## src/rtl/pid_regfile_pkg.sv

```systemverilog
`default_nettype none
// ============================================================================
//  pid_regfile_pkg
//  Register map indices, status_i slice order and reset-value helper for the
//  PID register file.
//  Revision: 1.0
// ============================================================================
package pid_regfile_pkg;

    localparam int N_CFG = 9;
    localparam int N_ST  = 5;
    localparam int MAX_W = 64;

    typedef logic [3:0] reg_idx_t;

    localparam reg_idx_t REG_P         = 4'd0;
    localparam reg_idx_t REG_I         = 4'd1;
    localparam reg_idx_t REG_D         = 4'd2;
    localparam reg_idx_t REG_SP        = 4'd3;
    localparam reg_idx_t REG_OFF       = 4'd4;
    localparam reg_idx_t REG_I_UP      = 4'd5;
    localparam reg_idx_t REG_I_LOW     = 4'd6;
    localparam reg_idx_t REG_FLAGS     = 4'd7;
    localparam reg_idx_t REG_PID_O_VAL = 4'd8;
    localparam reg_idx_t REG_CMD       = 4'd9;
    localparam reg_idx_t REG_ERR       = 4'd10;
    localparam reg_idx_t REG_INTEGRAL  = 4'd11;
    localparam reg_idx_t REG_DERIV     = 4'd12;
    localparam reg_idx_t REG_SENS      = 4'd13;
    localparam reg_idx_t REG_PID_OUT   = 4'd14;
    localparam reg_idx_t REG_PWM_OUT   = 4'd15;

    // Slice order of each channel's field in status_i, low to high
    localparam int ST_ERR      = 0;
    localparam int ST_INTEGRAL = 1;
    localparam int ST_DERIV    = 2;
    localparam int ST_PID_OUT  = 3;
    localparam int ST_PWM_OUT  = 4;

    // Integrator limits reset to signed max/min of the data width (dw <= MAX_W)
    function automatic logic [MAX_W-1:0] cfg_rst_val(input int idx, input int dw);
        logic [MAX_W-1:0] v;
        v = '0;
        if (idx == int'(REG_I_UP)) begin
            v = {MAX_W{1'b1}} >> (MAX_W - dw + 1);
        end else if (idx == int'(REG_I_LOW)) begin
            v = {{(MAX_W-1){1'b0}}, 1'b1} << (dw - 1);
        end
        return v;
    endfunction

endpackage
`default_nettype wire

```

## src/rtl/pid_regfile_ch.sv

```systemverilog
`default_nettype none
// ============================================================================
//  pid_regfile_ch
//  One PID channel bank: shadow/active config, status capture, commit logic.
//  Revision: 1.0
// ============================================================================
module pid_regfile_ch
    import pid_regfile_pkg::*;
#(
    parameter int DATA_W = 16,
    parameter int SHADOW = 1
) (
    input  logic                    clk_in,
    input  logic                    reset,
    input  logic                    cfg_we_i,
    input  logic                    cmd_we_i,
    input  logic [3:0]              wr_idx_i,
    input  logic [DATA_W-1:0]       wr_data_i,
    input  logic                    sample_i,
    input  logic                    sens_rdy_i,
    input  logic [DATA_W-1:0]       sens_data_i,
    input  logic [N_ST*DATA_W-1:0]  status_i,
    input  logic [3:0]              rd_idx_i,
    output logic [DATA_W-1:0]       rd_data_o,
    output logic [N_CFG*DATA_W-1:0] cfg_o,
    output logic [DATA_W-1:0]       sens_o,
    output logic                    commit_pend_o
);

    logic [DATA_W-1:0] shadow_q [N_CFG];
    logic [DATA_W-1:0] shadow_d [N_CFG];
    logic [DATA_W-1:0] active_q [N_CFG];
    logic [DATA_W-1:0] active_d [N_CFG];
    logic [DATA_W-1:0] status_q [N_ST];
    logic [DATA_W-1:0] status_d [N_ST];
    logic [DATA_W-1:0] sens_q;
    logic [DATA_W-1:0] sens_d;
    logic              pend_q;
    logic              pend_d;
    logic              w_commit;

    function automatic logic [DATA_W-1:0] rst_of(input int k);
        return DATA_W'(cfg_rst_val(k, DATA_W));
    endfunction

    always_comb begin
        shadow_d = shadow_q;
        active_d = active_q;
        pend_d   = 1'b0;
        w_commit = 1'b0;
        if (SHADOW != 0) begin
            // Commit copies the shadow as it stood before this cycle's write
            w_commit = sample_i && pend_q;
            for (int k = 0; k < N_CFG; k++) begin
                if (w_commit) begin
                    active_d[k] = shadow_q[k];
                end
                if (cfg_we_i && (wr_idx_i == 4'(k))) begin
                    shadow_d[k] = wr_data_i;
                end
            end
            pend_d = (pend_q && !w_commit) || (cmd_we_i && wr_data_i[0]);
        end else begin
            for (int k = 0; k < N_CFG; k++) begin
                if (cfg_we_i && (wr_idx_i == 4'(k))) begin
                    active_d[k] = wr_data_i;
                end
            end
        end
        for (int k = 0; k < N_ST; k++) begin
            status_d[k] = status_i[k*DATA_W +: DATA_W];
        end
        sens_d = sens_rdy_i ? sens_data_i : sens_q;
    end

    always_ff @(posedge clk_in) begin
        if (reset) begin
            for (int k = 0; k < N_CFG; k++) begin
                shadow_q[k] <= rst_of(k);
                active_q[k] <= rst_of(k);
            end
            for (int k = 0; k < N_ST; k++) begin
                status_q[k] <= '0;
            end
            sens_q <= '0;
            pend_q <= 1'b0;
        end else begin
            shadow_q <= shadow_d;
            active_q <= active_d;
            status_q <= status_d;
            sens_q   <= sens_d;
            pend_q   <= pend_d;
        end
    end

    always_comb begin
        rd_data_o = '0;
        for (int k = 0; k < N_CFG; k++) begin
            if (rd_idx_i == 4'(k)) begin
                rd_data_o = (SHADOW != 0) ? shadow_q[k] : active_q[k];
            end
        end
        case (rd_idx_i)
            REG_ERR:      rd_data_o = status_q[ST_ERR];
            REG_INTEGRAL: rd_data_o = status_q[ST_INTEGRAL];
            REG_DERIV:    rd_data_o = status_q[ST_DERIV];
            REG_SENS:     rd_data_o = sens_q;
            REG_PID_OUT:  rd_data_o = status_q[ST_PID_OUT];
            REG_PWM_OUT:  rd_data_o = status_q[ST_PWM_OUT];
            default:      ;
        endcase
    end

    always_comb begin
        cfg_o = '0;
        for (int k = 0; k < N_CFG; k++) begin
            cfg_o[k*DATA_W +: DATA_W] = active_q[k];
        end
    end

    assign sens_o        = sens_q;
    assign commit_pend_o = pend_q;

endmodule
`default_nettype wire

```

## src/rtl/pid_regfile.sv

```systemverilog
`default_nettype none
// ============================================================================
//  pid_regfile
//  Multi-channel PID register file: address decode, error flag and read mux.
//  Revision: 1.0
// ============================================================================
module pid_regfile
    import pid_regfile_pkg::*;
#(
    parameter  int DATA_W = 16,
    parameter  int N_CH   = 2,
    parameter  int SHADOW = 1,
    localparam int CH_W   = (N_CH <= 1) ? 1 : $clog2(N_CH),
    localparam int ADDR_W = CH_W + 4
) (
    input  logic                         clk_in,
    input  logic                         reset,
    input  logic                         wr_en_i,
    input  logic [ADDR_W-1:0]            wr_addr_i,
    input  logic [DATA_W-1:0]            wr_data_i,
    input  logic                         rd_en_i,
    input  logic [ADDR_W-1:0]            rd_addr_i,
    output logic [DATA_W-1:0]            rd_data_o,
    output logic                         rd_valid_o,
    output logic                         wr_err_o,
    input  logic [N_CH-1:0]              sample_i,
    input  logic [N_CH-1:0]              sens_rdy_i,
    input  logic [N_CH*DATA_W-1:0]       sens_data_i,
    input  logic [N_CH*N_ST*DATA_W-1:0]  status_i,
    output logic [N_CH*N_CFG*DATA_W-1:0] cfg_o,
    output logic [N_CH*DATA_W-1:0]       sens_o,
    output logic [N_CH-1:0]              commit_pend_o
);

    localparam int            C_N_BANK = 2 ** CH_W;
    localparam logic [CH_W:0] C_N_CH   = (CH_W + 1)'(N_CH);

    logic [CH_W-1:0]   w_wr_ch;
    logic [3:0]        w_wr_idx;
    logic [CH_W-1:0]   w_rd_ch;
    logic              w_wr_ch_ok;
    logic              w_cfg_we;
    logic              w_cmd_we;
    logic              w_wr_bad;
    logic [DATA_W-1:0] w_rd_bank [C_N_BANK];

    logic [DATA_W-1:0] rd_data_q;
    logic [DATA_W-1:0] rd_data_d;
    logic              rd_valid_q;
    logic              rd_valid_d;
    logic              wr_err_q;
    logic              wr_err_d;

    assign w_wr_ch    = wr_addr_i[ADDR_W-1:4];
    assign w_wr_idx   = wr_addr_i[3:0];
    assign w_rd_ch    = rd_addr_i[ADDR_W-1:4];
    assign w_wr_ch_ok = ({1'b0, w_wr_ch} < C_N_CH);

    // CMD writes are silently dropped without shadowing, never flagged
    assign w_cfg_we = wr_en_i && w_wr_ch_ok && (w_wr_idx < REG_CMD);
    assign w_cmd_we = wr_en_i && w_wr_ch_ok && (w_wr_idx == REG_CMD) && (SHADOW != 0);
    assign w_wr_bad = wr_en_i && (!w_wr_ch_ok || (w_wr_idx >= REG_ERR));

    for (genvar g = 0; g < C_N_BANK; g++) begin : g_ch
        if (g < N_CH) begin : g_bank
            pid_regfile_ch #(
                .DATA_W (DATA_W),
                .SHADOW (SHADOW)
            ) u_ch (
                .clk_in        (clk_in),
                .reset         (reset),
                .cfg_we_i      (w_cfg_we && (w_wr_ch == CH_W'(g))),
                .cmd_we_i      (w_cmd_we && (w_wr_ch == CH_W'(g))),
                .wr_idx_i      (w_wr_idx),
                .wr_data_i     (wr_data_i),
                .sample_i      (sample_i[g]),
                .sens_rdy_i    (sens_rdy_i[g]),
                .sens_data_i   (sens_data_i[g*DATA_W +: DATA_W]),
                .status_i      (status_i[g*N_ST*DATA_W +: N_ST*DATA_W]),
                .rd_idx_i      (rd_addr_i[3:0]),
                .rd_data_o     (w_rd_bank[g]),
                .cfg_o         (cfg_o[g*N_CFG*DATA_W +: N_CFG*DATA_W]),
                .sens_o        (sens_o[g*DATA_W +: DATA_W]),
                .commit_pend_o (commit_pend_o[g])
            );
        end else begin : g_empty
            assign w_rd_bank[g] = '0;
        end
    end

    always_comb begin
        rd_data_d  = rd_data_q;
        rd_valid_d = rd_en_i;
        wr_err_d   = w_wr_bad;
        if (rd_en_i) begin
            rd_data_d = w_rd_bank[w_rd_ch];
        end
    end

    always_ff @(posedge clk_in) begin
        if (reset) begin
            rd_data_q  <= '0;
            rd_valid_q <= 1'b0;
            wr_err_q   <= 1'b0;
        end else begin
            rd_data_q  <= rd_data_d;
            rd_valid_q <= rd_valid_d;
            wr_err_q   <= wr_err_d;
        end
    end

    assign rd_data_o  = rd_data_q;
    assign rd_valid_o = rd_valid_q;
    assign wr_err_o   = wr_err_q;

endmodule
`default_nettype wire

```

## config.mk

```make
export PLATFORM = asap7
export DESIGN_NAME = pid_regfile
export DESIGN_NICKNAME = d
export VERILOG_FILES = /design/src/rtl/pid_regfile_pkg.sv /design/src/rtl/pid_regfile_ch.sv /design/src/rtl/pid_regfile.sv
export SDC_FILE = /design/constraint.sdc
export NUM_CORES = 2
export LEC_CHECK = 0
export BUFFER_PORTS_ARGS = -buffer_cell BUFx4_ASAP7_75t_R
export CORE_AREA = 1 1 22.4 43.8
export CORNER = WC
export CTS_CLUSTER_DIAMETER = 40
export DETAILED_ROUTE_END_ITERATION = 8
export DIE_AREA = 0 0 23.4 44.8
export HOLD_SLACK_MARGIN = 3.0
export PLACE_DENSITY = 0.9
export SYNTH_ARGS = -nofsm -noshare
export SYNTH_HDL_FRONTEND = slang
export SYNTH_HIERARCHICAL = 1
export SYNTH_MINIMUM_KEEP_SIZE = 0
export SYNTH_SLANG_ARGS = --single-unit
export TNS_END_PERCENT = 50
```

## constraint.sdc

```tcl
# times in ps, capacitances in fF
create_clock -name clk_in -period 540 [get_ports clk_in]
set_clock_uncertainty 10 [all_clocks]
set_input_delay 0 -clock clk_in [delete_from_list [all_inputs] [get_ports clk_in]]
set_output_delay 0 -clock clk_in [all_outputs]
set_load 0.5 [all_outputs]
```

Word level (Yosys, flattened, before mapping)
Cells that the tools add are included.
- ROM bits: 0
- output and inout port bits: 340
- input port bits: 226
- register bits: 788
- word-level logic and storage cells: 141
- memories: 0
- bits in latches: 0
- RAM bits: 0
- reductions and logical operators: 37
- add/sub/neg operators: 0
- muxes and demuxes: 23
- equality and inequality tests: 23
- bitwise logic cells: 2
- div/mod/pow operators: 0
- order comparisons: 3
- shift operators: 0
- $mul: 0
- operators with widths (kind ; count):
    16-bit two-way mux ; 21
    16-bit case mux with 6 select lines ; 2
    4-bit equality test (second input constant) ; 9
    4-bit by 3-bit equality test with 1-bit output (second input constant) ; 8
    1-bit logical AND ; 31
    4-bit by 2-bit equality test with 1-bit output (second input constant) ; 4
    4-bit by 1-bit equality test with 1-bit output (second input constant) ; 2
    4-bit zero test ; 2
    4-bit greater-or-equal comparator (second input constant) ; 1
    4-bit < comparator (second input constant) ; 1
    2-bit greater-or-equal comparator (second input constant) ; 1
    1-bit zero test ; 2
    1-bit logical OR ; 2
    1-bit NOT with 2-bit output ; 1
    1-bit NOT ; 1

Longest topological paths before layout
- depth in word-level cells: 14
- gate-level depth with buffers: 11

Modules after synthesis
The synthesis kept the hierarchy.
- by module, submodules not included (module ; area each (um^2) ; cells each ; times used ; seq. area each (um^2)):
    pid_regfile_ch ; 253.721 ; 1984 ; 2 ; 112.266
    pid_regfile ; 14.507 ; 119 ; 1 ; 5.249

Worst setup path before layout
OpenSTA, ideal clock, no wires.
- path kind: input-to-reg
- start: input wr_addr_i[2]
- end: register g_ch[0].g_bank.u_ch/shadow_q[126] in the netlist's numbering
- setup slack: 127.3 ps
- arrival time: 375.2 ps
- cell stages on the path: 10
- setup time: 27.6 ps
- path buffers: 2
- path through: OR2x2 > OAI21x1 > AND3x1 > INVx1 > OR3x1 > OR3x1 > BUFx2 > NAND2x1 > OA211x2 > BUFx2
- cells in the longest elaborated chain, start to end: 4
- RTL lines (what ; RTL line ; RTL):
    from (decl) ; pid_regfile.sv:19 ; input logic [ADDR_W-1:0] wr_addr_i,
    4-bit < comparator ; pid_regfile.sv:60 ; assign w_cfg_we = wr_en_i && w_wr_ch_ok && (w_wr_idx < REG_CMD);
    1-bit logical AND ; pid_regfile.sv:60 ;
    1-bit logical AND ; pid_regfile.sv:72 ; .cfg_we_i (w_cfg_we && (w_wr_ch == CH_W'(g))),
    1-bit logical AND * ; pid_regfile_ch.sv:58 ; if (cfg_we_i && (wr_idx_i == 4'(k))) begin
    to (signal, indexed assignment) ; pid_regfile_ch.sv:79 ; shadow_q[k] <= rst_of(k);
    to (signal assigned) ; pid_regfile_ch.sv:88 ; shadow_q <= shadow_d;
    to (decl) ; pid_regfile_ch.sv:30 ; logic [DATA_W-1:0] shadow_q [N_CFG];
Mark *: on every way between the ends. The rest lies on a longest branch, timed or not.
A chain may end at the register's enable or synchronous reset.

==> results.py <==
metrics = {
    "critical_path": {
        "r2r_slack_ps": 45,
        "path_class": "flip-flop to flip-flop",
        "crit_path_cell_trace": "AND2x2 -> AO21x1 -> OA33x2 -> AOI221x1 -> OR5x1 -> NAND2x1 -> OA211x2 -> AOI211x1",
        "worstPathMaxFanout": 3,
        "startpoint_type": "flip-flop",
        "worstPathArrival_ps": 573,
        "cp-end-kind": "flip-flop",
        "cpMaxStageDelayCell": "DFFHQNx1",
        "slowest_delay_ps": 102,
        "r2r_end": "rd_data_o[11]",
        "rr_worst_depth": 8,
        "rr_startpoint": "g_ch[1].g_bank.u_ch/shadow_q[123]",
        "cp.required_ps": 618,
        "crit_family": "compound AO/OA/AOI/OAI gates",
        "critPathBufInv": 0,
    },
    "synth": {
        "synth_nets": 4313,
        "synth_area_per_cell_um2": 0.1277,
        "synth_area_um2": 521.9,
        "async_reset_ff_share_pct": 0,
        "netlist_instances": 4087,
        "synth_flop_cell": "DFFHQNx1",
        "ys_seq_area_share_pct": 44.02,
        "synth-seq-cells": 788,
        "yosys_warnings": 34,
        "synth_cell_types": 34,
    },
    "detailed_routing": {
        "m3_length_mm": 8.587,
        "wl_m2_mm": 4.653,
        "dr_wl_m4_mm": 3.385,
        "wirelength_mm": 18.27,
        "wl_per_cell_um": 3.524,
        "ant_nets": 0,
        "first_pass_iters": 5,
        "drc": 0,
        "drt_iter0_drc": 1565,
        "vias": 43750,
        "avgViaCountPerCell": 8.442,
    },
    "sta": {
        "final-max-slew-violation-count": 0,
        "rsz0062_at_grt": "no",
        "timing.fmax_mhz": 2021,
        "min_period_over_period_pct": 91.65,
        "relSlewSlack_pct": 25.75,
        "postLayoutSetupSlackWorst_ps": 45.10,
        "fin_setup_tns_ps": 0,
        "hold_violations": 0,
        "setup_viol": 0,
        "tightest_slew_ps": 237.6,
        "layout_min_cycle_time_ps": 494.9,
    },
    "final_layout": {
        "final_common_cell": "BUFx2",
        "drive_above_1_share_pct": 52.97,
        "antenna_cells": 0,
        "layout_common_cells": "924 x BUFx2, 788 x DFFHQNx1, 654 x NAND2x1",
        "seq_area_um2": 229.8,
        "nFillCells": 3315,
        "finalNonFillerCells": 5183,
        "multi_input_area_um2": 211.7,
        "area_delta_synth_final_pct": 18.95,
        "fin_nets": 5066,
        "fin_util_pct": 68.23,
    },
    "floorplanning": {
        "start_util_pct": 57.36,
        "dieHeight_um": 44.80,
        "die_area_um2": 1048,
        "coreArea_um2": 909.9,
        "ioPinCount": 566,
        "rows": 158,
        "die_x_um": 23.40,
    },
    "job": {
        "cap_viol_max_count": 0,
    },
    "min_path": {
        "min_from": "status_i[86]",
        "min_to": "g_ch[1].g_bank.u_ch/status_q[70]",
        "hold_class": "input port to flip-flop",
        "hold_depth": 6,
    },
    "global_routing": {
        "grt_start_max_net_pins": 88,
        "grt_pass1_vias": 37560,
        "grt_overflow": 0,
        "grtUsageTotal_pct": 19.59,
        "grt_pass1_wl_mm": 24.87,
    },
    "cts": {
        "cts_resized": 0,
        "clkLatencyLatePin_ps": 126,
        "cts_tree": "built",
        "clk_pin_slew_ps": 34,
        "root_buffer": "BUFx16f",
        "cts_htree_levels": 2,
        "cts_hold_buf": 861,
        "cts.path.max_buffers": 3,
        "cts_buffers": 38,
        "post-cts-setup-buffers": 0,
        "cts_sinks": 788,
    },
    "place": {
        "gp_congestion": 0.6670,
        "place_inst": 4232,
        "port_buffers": 565,
        "place_ws_ps": 35.50,
        "hpwl_mm": 9.917,
    },
    "power": {
        "cellPowerDensity_nw_per_um2": 4581,
        "peakVddDrop_v": 0.004942,
        "p_leak_nw": 9008,
    },
    "outcome": {
        "status": "complete, no violations",
    },
}
-- worst register-to-register path: cells and delay by family (launching register included) --
| family | cells | stage delay [ps] |
|---|---|---|
| DFF | 1 | 102 |
| AOI/OAI and AO/OA | 5 | 229 |
| and+or+nand+nor | 3 | 124 |
-- worst max-delay path by stage --
| stage | startpoint | endpoint | slack (ps) | cells after the start |
|---|---|---|---|---|
| 6_report | g_ch[1].g_bank.u_ch/shadow_q[123] | rd_data_o[11] | 45 | 8 |
| 5_1_grt | g_ch[1].g_bank.u_ch/shadow_q[123] | rd_data_o[11] | 35 | 8 |
| 3_3_place_gp | rd_addr_i[2] | rd_data_o[2] | 45 | 10 |
| 4_1_cts | g_ch[1].g_bank.u_ch/shadow_q[130] | rd_data_o[2] | 66 | 8 |
| 2_1_floorplan | wr_addr_i[2] | g_ch[0].g_bank.u_ch/shadow_q[126] | 127 | 10 |
| 3_5_place_dp | rd_addr_i[2] | rd_data_o[2] | 35 | 10 |
-- cell usage after synthesis (6+ instances only) --
master | number | area, um^2
AOI221x1 | 10 | 2.041
OA21x2 | 16 | 1.633
OA33x2 | 16 | 2.333
AO221x1 | 10 | 1.458
OR2x2 | 51 | 4.461
BUFx2 | 752 | 54.82
OA22x2 | 78 | 11.37
OAI21x1 | 17 | 1.983
BUFx3 | 61 | 5.336
AO21x1 | 170 | 14.87
BUFx4f | 6 | 0.6998
AND3x1 | 12 | 1.050
OR4x1 | 22 | 2.245
OA222x2 | 10 | 1.750
INVx1 | 410 | 17.93
BUFx6f | 10 | 1.458
NOR2x1 | 7 | 0.6124
DFFHQNx1 | 788 | 229.8
OAI22x1 | 60 | 8.748
NAND2x1 | 654 | 57.21
AND4x1 | 15 | 1.531
OR5x1 | 10 | 1.166
AND2x2 | 217 | 18.98
OA211x2 | 568 | 66.25
OR3x1 | 86 | 7.523
AOI211x1 | 16 | 2.799
-- kinds of logic (layout without fill, tap and decap cells) --
kind of cell    count (synthesis)  count (layout)  synth area share [%]
compound gates                975             975                 22.22
flops                         788             788                 44.02
simple gates                 1082            1082                 18.34
buf+inv                      1242            2022                 15.41
-- flip-flops by register name (all words and copies together) (netlist names) --
register / count
g_ch.g_bank.u_ch/cfg_o: 288
g_ch.g_bank.u_ch/shadow_q: 288
g_ch.g_bank.u_ch/status_q: 160
g_ch.g_bank.u_ch/sens_o: 32
rd_data_o: 16
g_ch.g_bank.u_ch/commit_pend_o: 2
rd_valid_o: 1
wr_err_o: 1
-- stage by stage --
stage	area [um^2]	total power [W]	hold WS (ps)
CTS	619.2	0.002789	-9.955
detailed placement	535.3	0.001655	37.99
floorplan	521.9	0.001584	-6.713
global placement	535.3	0.001653	37.95
global route	620.9	0.002870	3.236
finish	620.9	0.002844	9.528
-- cell type report --
type / count / share of cell area (%)
sequential: 788 / 37.01
multi-input combinational: 2057 / 34.10
timing repair buffer: 1542 / 21.08
clock buffer: 58 / 3.147
inverter: 413 / 2.935
tap: 316 / 1.484
clock inverter: 9 / 0.2489
-- layer usage --
metal  GRT usage, %  part of all wire [%]  vias to the layer above
M7           0.6204                  0.54                        -
M6          0.09381                  0.19                       38
M5            9.394                   8.2                       61
M4            8.890                    19                     1038
M3            39.25                    47                     5849
M2            38.40                    25                    22190
M1                -                     -                    14580
-- where the power goes --
| group | internal [W] | switching, W |
|---|---|---|
| sequential | 0.00138 | 0.0000210 |
| combinational | 0.000164 | 0.000151 |
| clock | 0.000641 | 0.000475 |
| total | 0.00219 | 0.000647 |
Note: power is estimated with default switching activity, not from simulation.
